==> src/rtl/axi_burst_writer.sv <==
// axi_burst_writer: turns a (address, byte length) write request plus a data
// stream into one or more AXI4 INCR write bursts, one burst outstanding at a
// time, and reports a single OK/error status per request.
// Optional feature: define AXI_BURST_WRITER_4K_SPLIT_EN to also split bursts
// at 4 KB address boundaries.
module axi_burst_writer #(
    parameter int ADDR_W    = 16,
    parameter int DATA_W    = 32,
    parameter int LEN_W     = 16,
    parameter int ID_W      = 4,
    parameter int AXI_ID    = 0,
    parameter int MAX_BURST = 16
) (
    input  logic                clk,
    input  logic                rst,
    // write request
    input  logic [ADDR_W-1:0]   req_addr,
    input  logic [LEN_W-1:0]    req_len,
    input  logic                req_vld,
    output logic                req_rdy,
    // completion response
    output logic                resp_status,
    output logic                resp_vld,
    input  logic                resp_rdy,
    // data stream
    input  logic [DATA_W-1:0]   s_tdata,
    input  logic [DATA_W/8-1:0] s_tkeep,
    input  logic                s_tlast,
    input  logic                s_tvalid,
    output logic                s_tready,
    // AXI write address
    output logic [ID_W-1:0]     awid,
    output logic [ADDR_W-1:0]   awaddr,
    output logic [7:0]          awlen,
    output logic [2:0]          awsize,
    output logic [1:0]          awburst,
    output logic                awvalid,
    input  logic                awready,
    // AXI write data
    output logic [DATA_W-1:0]   wdata,
    output logic [DATA_W/8-1:0] wstrb,
    output logic                wlast,
    output logic                wvalid,
    input  logic                wready,
    // AXI write response
    input  logic [1:0]          bresp,
    input  logic [ID_W-1:0]     bid,
    input  logic                bvalid,
    output logic                bready
);

    localparam int BYTES = DATA_W / 8;
    localparam int SIZE  = $clog2(BYTES);
    // Common width for comparing beat counts from different sources.
    localparam int CW    = (LEN_W + 1 > 13) ? LEN_W + 1 : 13;

    localparam logic [LEN_W:0]    BYTES_M1   = (LEN_W + 1)'(BYTES - 1);
    localparam logic [LEN_W-1:0]  BYTES_LEN  = LEN_W'(BYTES);
    localparam logic [ADDR_W-1:0] ADDR_STEP  = ADDR_W'(BYTES);
    localparam logic [ADDR_W-1:0] ALIGN_MASK = ~ADDR_W'(BYTES - 1);

    typedef enum logic [2:0] {
        S_IDLE,
        S_AW,
        S_W,
        S_B,
        S_RESP
    } state_t;

    state_t            state;
    state_t            state_nxt;

    logic [ADDR_W-1:0] addr;         // address of the next beat to write
    logic [LEN_W-1:0]  remaining;    // bytes still to be written for this request
    logic              err;          // sticky error over all bursts of the request
    logic [8:0]        beat_cnt;     // beats left in the current burst
    logic [8:0]        burst_beats;  // size of the burst about to be issued

    logic              w_hs;
    logic              final_beat;
    logic [LEN_W-1:0]  rem_low;
    logic [LEN_W:0]    rem_beats;
    logic [CW-1:0]     cand;

    // Sideband stream fields carry no meaning here; framing is by byte count.
    logic              unused_inputs;
    assign unused_inputs = ^{s_tkeep, s_tlast, bid};

    assign w_hs       = (state == S_W) && s_tvalid && wready;
    assign final_beat = (remaining <= BYTES_LEN);
    assign rem_low    = remaining % BYTES_LEN;

`ifdef AXI_BURST_WRITER_4K_SPLIT_EN
    logic [12:0] beats_4k;
    assign beats_4k = (13'h1000 - {1'b0, addr[11:0]}) >> SIZE;
`endif

    // Burst size: remaining beats, capped by MAX_BURST (and the 4 KB boundary when enabled).
    always_comb begin
        // NOTE: every combinational output gets a default first so no path leaves it unassigned (no latch).
        rem_beats = ({1'b0, remaining} + BYTES_M1) >> SIZE;
        cand      = CW'(rem_beats);
        if (cand > CW'(MAX_BURST)) cand = CW'(MAX_BURST);
`ifdef AXI_BURST_WRITER_4K_SPLIT_EN
        if (cand > CW'(beats_4k)) cand = CW'(beats_4k);
`endif
        burst_beats = 9'(cand);
    end

    // State register.
    always_ff @(posedge clk) begin
        // NOTE: sequential state uses non-blocking assignments so all flops update together at the edge.
        if (rst) state <= S_IDLE;
        else     state <= state_nxt;
    end

    // Next-state logic.
    always_comb begin
        state_nxt = state;
        case (state)
            S_IDLE: if (req_vld) state_nxt = (req_len == '0) ? S_RESP : S_AW;
            S_AW:   if (awready) state_nxt = S_W;
            S_W:    if (w_hs && wlast) state_nxt = S_B;
            S_B:    if (bvalid) state_nxt = (remaining != '0) ? S_AW : S_RESP;
            S_RESP: if (resp_rdy) state_nxt = S_IDLE;
            default: state_nxt = S_IDLE;
        endcase
    end

    // Request bookkeeping: address, byte count, beat counter and error flag.
    always_ff @(posedge clk) begin
        if (rst) begin
            addr      <= '0;
            remaining <= '0;
            err       <= 1'b0;
            beat_cnt  <= '0;
        end else begin
            case (state)
                S_IDLE: if (req_vld) begin
                    addr      <= req_addr & ALIGN_MASK;
                    remaining <= req_len;
                    err       <= 1'b0;
                end
                S_AW: if (awready) beat_cnt <= burst_beats;
                S_W: if (w_hs) begin
                    addr      <= addr + ADDR_STEP;
                    remaining <= final_beat ? '0 : remaining - BYTES_LEN;
                    beat_cnt  <= beat_cnt - 9'd1;
                end
                S_B: if (bvalid) err <= err | (bresp != 2'b00);
                default: ;
            endcase
        end
    end

    // Output decode: handshake strobes per state plus the data pass-through.
    always_comb begin
        req_rdy     = (state == S_IDLE);
        awvalid     = (state == S_AW);
        wvalid      = (state == S_W) && s_tvalid;
        s_tready    = (state == S_W) && wready;
        bready      = (state == S_B);
        resp_vld    = (state == S_RESP);
        resp_status = err;
        awid        = ID_W'(AXI_ID);
        awaddr      = addr;
        awlen       = 8'(burst_beats - 9'd1);
        awsize      = 3'(SIZE);
        awburst     = 2'b01;
        wdata       = s_tdata;
        wlast       = (beat_cnt == 9'd1);
        for (int i = 0; i < BYTES; i++) begin
            wstrb[i] = !final_beat || (rem_low == '0) || (LEN_W'(i) < rem_low);
        end
    end

endmodule

==> config.mk <==
export PLATFORM = asap7
export DESIGN_NAME = axi_burst_writer
export DESIGN_NICKNAME = d
export VERILOG_FILES = /design/src/rtl/axi_burst_writer.sv
export SDC_FILE = /design/constraint.sdc
export NUM_CORES = 1
export LEC_CHECK = 0
export ABC_AREA = 1
export BUFFER_PORTS_ARGS = -buffer_cell BUFx2_ASAP7_75t_R
export CAP_MARGIN = 20
export CORE_AREA = 1.2 1.2 10.6 13.1
export CORNER = BC
export DETAILED_ROUTE_END_ITERATION = 10
export DIE_AREA = 0 0 11.8 14.3
export GPL_ROUTABILITY_DRIVEN = 0
export PLACE_DENSITY_LB_ADDON = 0.25
export SYNTH_ARGS = -nofsm -noshare
export SYNTH_HDL_FRONTEND = slang
export SYNTH_SLANG_ARGS = --single-unit
==> constraint.sdc <==
# times in ps, capacitances in fF
create_clock -name clk -period 320 [get_ports clk]
set_input_delay 80 -clock clk [delete_from_list [all_inputs] [get_ports clk]]
set_output_delay 80 -clock clk [all_outputs]
set_load 0.5 [all_outputs]
=== Yosys cells after proc, flatten, opt, wreduce, memory -nomap -nowiden ===
Index checks and enable logic that the tools add are counted.

* Flip-flop bits (word level): 45
* Word-level logic and storage cells: 72

* Add/sub/neg operators: 5
* Magnitude comparators: 6
* Equality and inequality tests: 11
* Muxes and demuxes: 22
* Bitwise gates (word level): 1
* Reduce and logical (&&, ||, !) cells: 22

{| class="wikitable"
|+ Operators by type and width
! operator !! number
|-
| two-way mux 16 bit || 5
|-
| case mux 16 bit (2 select lines) || 2
|-
| logical NOT 16 bit || 2
|-
| two-way mux 9 bit || 3
|-
| two-way mux 3 bit || 7
|-
| case mux 9 bit (2 select lines) || 1
|-
| adder 16 x 2 -> 17 bit (second input constant) || 1
|-
| adder 16 x 3 -> 16 bit (second input constant) || 1
|-
| <= comparator 16 x 3 -> 1 bit (second input constant) || 1
|-
| nonzero test 16 bit || 1
|-
| subtractor 16 x 3 -> 16 bit (second input constant) || 1
|-
| greater-than comparator 15 x 5 -> 1 bit (second input constant) || 1
|-
| case mux 3 bit (5 select lines) || 1
|-
| equality test 9 x 1 -> 1 bit (second input constant) || 1
|-
| AND reduction 3 bit || 3
|-
| subtractor 9 x 1 -> 9 bit (second input constant) || 1
|-
| nonzero test 2 bit || 4
|-
| subtractor 8 x 1 -> 8 bit (second input constant) || 1
|-
| equality test 3 x 2 -> 1 bit (second input constant) || 2
|-
| inequality test 2 x 1 -> 1 bit (second input constant) || 3
|-
| inequality test 2 bit (second input constant) || 3
|-
| logical OR 1 bit || 5
|-
| AND reduction 5 bit || 1
|-
| logical AND 1 bit || 4
|-
| 9 further kinds || 12
|}

=== Longest topological paths before layout ===
* Depth after elaboration: 6
* Depth in mapped cells: 14
* Mapped depth without buffers: 13

=== Worst setup path after synthesis ===
OpenSTA, ideal clock, no wires.

* Path kind: flip-flop to output port
* Start point: register remaining[5]
* End point: output awlen[1]
* Data arrival time: 228.2 ps
* Required time: 240.0 ps
* Path slack: 11.8 ps
* Stages on the path, launching flop included: 14
* Cells stage by stage: DFFHQNx1 > NOR2x1 > NAND2x1 > NOR2x2 > NAND3x1 > INVx1 > NOR2x1 > NOR2x1 > NAND2x1 > NOR2x1 > INVx1 > NOR2x1 > AOI21x1 > AO21x1

* Cells in the longest elaborated chain, start to end: 4

{| class="wikitable"
|+ RTL lines
! what !! RTL line !! RTL
|-
| from (decl) || 74 || <nowiki>logic [LEN_W-1:0] remaining;</nowiki>
|-
| from (signal assigned) || 141 || <nowiki>remaining <= req_len;</nowiki>
|-
| from (signal assigned) || 147 || <nowiki>remaining <= final_beat ? '0 : remaining - BYTES_LEN;</nowiki>
|-
| adder 16 x 2 -> 17 bit || 101 || <nowiki>rem_beats = ({1'b0, remaining} + BYTES_M1) >> SIZE;</nowiki>
|-
| greater-than comparator 15 x 5 -> 1 bit || 103 || <nowiki>if (cand > CW'(MAX_BURST)) cand = CW'(MAX_BURST);</nowiki>
|-
| two-way mux 9 bit || 103 ||
|-
| subtractor 8 x 1 -> 8 bit || 167 || <nowiki>awlen = 8'(burst_beats - 9'd1);</nowiki>
|-
| to (decl) || 34 || <nowiki>output logic [7:0] awlen,</nowiki>
|}

Every way passes these cells.

=== Worst setup path in the final report ===
* Start point: register remaining[7]
* End point: output awlen[1]

Same word-level chain as after synthesis.

==> flow_summary_export.csv <==
group,metric,value,unit
die,num_io_pins,160,
worst_hold_path,type_of_the_most_critical_hold_path,"reg2reg",
power_and_ir_drop,power.switching_fraction,43.5,%
sta,finalMaxSlewViolations,0,
grt,global_route.peak_usage_layer,"M3",
die,die-area,169,um2
clock_tree,tritoncts.num_buffers,5,
sta,final_hold_viol_count,0,
placed_design,dp_hpwl,908,um
power_and_ir_drop,vdd_drop_max,0.0121,V
sta,rsz0062_at_grt,"true",
status,run_status,"finished with violations",
sta,worst_slew_margin_rel,77.4,%
critical_path,worst_ep_required_time,240,ps
sta,worst_clock_skew,4.19,ps
sta,achievable-frequency,2750,MHz
die,core-area,108,um2
logic_synthesis,yosysTopAreaCell,"DFFHQNx1_ASAP7_75t_R",
status,violations,"setup timing",
die,rows,43,
power_and_ir_drop,power.static_leakage,40.7,nW
logic_synthesis,yosysMostFrequentCell,"BUFx2_ASAP7_75t_R",
clock_tree,holdBufCountCts,0,
routing,route.detailed.vias_per_inst,6.56,
grt,globalRoutem3Util,18.4,%
power_and_ir_drop,pwr-share-seq,22.8,%
sta,timing.hold.ws,44.5,ps
critical_path,critical_path.reg2reg.startpoint,"remaining[7]",
sta,worst_slack,-44.1,ps
routing,drt-total-wl,1150,um
sta,timing.final.crit_share,114,%
logic_synthesis,synth_top_area_share,22.7,%
clock_tree,ctsHtreeMaxLevel,2,
clock_tree,tritoncts_clock_tree,"built",
grt,via_count_of_the_first_global_routing_pass,4266,
clock_tree,numClockSinks,43,
logic_synthesis,synthesis.yosys.warnings,1,
layout,utilization,59.2,%
grt,grt_pass1_wl,1880,um
sta,final.setup.tns,-338,ps
logic_synthesis,synth.yosys.seq_area_share,22.7,%
clock_tree,clkLatencyLatePin,45,ps
routing,drt_drc_violations_left,0,
routing,firstDrtPassIters,3,
critical_path,timing.critical_path.arrival,284,ps
sta,timing.final.setup_violations,11,
grt,global_route_usage_sum,8.30,%
logic_synthesis,synth-main-ff-cell,"DFFHQNx1_ASAP7_75t_R",
grt,grt_overflow,0,
die,die-width,11.8,um
layout,final.fill_count,655,
grt,global_route.usage.m4,2.78,%
die,initial_core_util,50.9,%
logic_synthesis,yosys-top-cells-count,"BUFx2_ASAP7_75t_R (64), INVx1_ASAP7_75t_R (54), NOR2x1_ASAP7_75t_R (51), AOI21x1_ASAP7_75t_R (50)",
routing,detail-route-antenna-nets,0,
logic_synthesis,main_area_contributors_after_synthesis,"DFFHQNx1_ASAP7_75t_R (23%), AOI21x1_ASAP7_75t_R (11%), BUFx2_ASAP7_75t_R (8.5%)",
routing,number_of_vias_in_the_routed_layout,4301,
sta,slew_at_the_pin_closest_to_its_max_slew_limit,72.4,ps
critical_path,worst_setup_path_start_kind,"flop",
critical_path,worst_path_max_fanout,5,
logic_synthesis,async_reset_ff_share,0,%
logic_synthesis,postSynthRegisterBits,43,
logic_synthesis,syn-cell-area,55.2,um2
power_and_ir_drop,power.density,32200,nW/um2
layout,flow.area_growth_from_synthesis,16.4,%
layout,multi_input_area,34.9,um2
power_and_ir_drop,design_power_total,2.07,mW
critical_path,worstSetupStartpoint,"remaining[7]",
layout,nets,652,
grt,grt_start_max_net_pins,35,
job,max_cap_viol_count,0,
die,vert_die_dim,14.3,um
critical_path,timing.critical_path.to_type,"output port",
power_and_ir_drop,internal-power,1.17,mW
power_and_ir_drop,p_comb_share,66.7,%
logic_synthesis,synth_cell_type_count,34,
layout,drive_above_1_share,36.3,%
clock_tree,cts-root-buf,"BUFx4_ASAP7_75t_R",
layout,seq_area,12.6,um2
critical_path,timing_worst_setup_path_type,"reg2out",
logic_synthesis,post_synthesis_area_per_instance,0.109,um2
grt,globalRoutem2Util,16.1,%
routing,detailedRoute.firstIterationViolations,50,
worst_hold_path,hold_path.startpoint,"resp_status",
sta,layout_min_cycle_time,364,ps
routing,routedWlPerCell,1.75,um
layout,antenna_cells_inserted,0,
placed_design,buffer_ports.inserted,72,
clock_tree,clock_path_buffers,2,
power_and_ir_drop,power_frac_clock,10.5,%
logic_synthesis,syn_inst,504,
clock_tree,clkSlewWorstSetupHoldPaths,21,ps
power_and_ir_drop,p_switching,0.901,mW
==> metal layers <==
metal  routed length, um  up-vias
M2                   388     2267
M3                   602      189
M1                     -     1735
M5                    49       26
M4                    99       84
M7                     0        -
M6                     6        0
==> power groups by stage <==
stage	Combinational (mW)	Sequential, mW	Clock [mW]
after floorplan	1.11	0.462	0
after global placement	1.32	0.477	0
after detailed placement	1.33	0.477	0
after CTS	1.37	0.472	0.218
after global routing	1.45	0.478	0.222
final	1.38	0.472	0.217
==> layout by cell type (no fill, tap or decap), drive strengths merged, types with 2 or more instances in the layout <==
cell type,count
TIELO,9
OA21,21
OR4,14
NAND3,5
NOR2,55
OR3,2
NAND2,44
AO32,3
OAI21,22
OA211,6
AND3,27
DFFHQN,43
AND4,7
INV,55
BUF,127
TIEHI,3
AOI211,2
XNOR2,4
AO21,32
NOR3,3
AND2,22
AOI21,50
XOR2,11
==> logic make-up (layout without fill, tap and decap cells) <==
| kind of cell | count (synthesis) | count (layout) | synth area share (%) |
|---|---|---|---|
| AOI/OAI and AO/OA | 138 | 138 | 27.3 |
| xor gates and xnor gates | 15 | 15 | 4.39 |
| buffers and inverters | 126 | 182 | 14.4 |
| DFF | 43 | 43 | 22.7 |
| other | 2 | 12 | 0.159 |
| and+or+nand+nor | 180 | 180 | 31.0 |
==> worst paths after layout <==
path	depth (start not counted)	slack [ps]	to
worst max-delay path	13	-44	awlen[1]
worst max register to register	15	33	remaining[13]
worst min register to register	2	44	resp_status
worst min-delay path	2	44	resp_status
==> metrics by stage <==
| stage | cells | instance area [um2] | worst slack, ps |
|---|---|---|---|
| CTS | 650 | 63.5 | -44.8 |
| floorplan | 514 | 55.6 | 11.8 |
| global placement | 636 | 61.0 | -0.717 |
| global route | 656 | 64.3 | -54.7 |
| finish | 656 | 64.3 | -44.1 |
| detailed placement | 636 | 61.0 | -2.04 |
==> flip-flops by register name, indices dropped and copies added (netlist names) <==
register,cells
awaddr,14
beat_cnt,9
remaining,16
resp_status,1
state,3
==> worst max-delay path: stages, from the launching register on <==
cell and delay (ps):
DFFHQNx2_ASAP7_75t_R 54, NOR2x1_ASAP7_75t_R 18, NAND2x1_ASAP7_75t_R 16, INVx1_ASAP7_75t_R 14, NAND3x1_ASAP7_75t_R 17, INVx1_ASAP7_75t_R 10
NOR2x1_ASAP7_75t_R 10, NOR2x1_ASAP7_75t_R 9, NAND2x1_ASAP7_75t_R 14, NOR2x1_ASAP7_75t_R 15, AND2x2_ASAP7_75t_R 22, AOI21x1_ASAP7_75t_R 13
AO21x1_ASAP7_75t_R 14, BUFx3_ASAP7_75t_R 12
==> cell type report <==
cell class,count,share of cell area [%]
Timing Repair Buffer,119,15.0
Clock buffer,8,2.52
Tie cell,12,0.817
Sequential cell,43,19.6
Multi-Input combinational cell,333,54.3
Tap cell,86,3.90
Inverter,55,3.81
==> repair_timing <==
item / 4_1_cts / 5_1_grt
gates resized for setup: 11 / 8
setup endpoints to repair: 11 / 11
gates cloned: 0 / 0
pin swaps: 7 / 16
setup buffers: 6 / 6
Power figures use the tool's default switching activity.
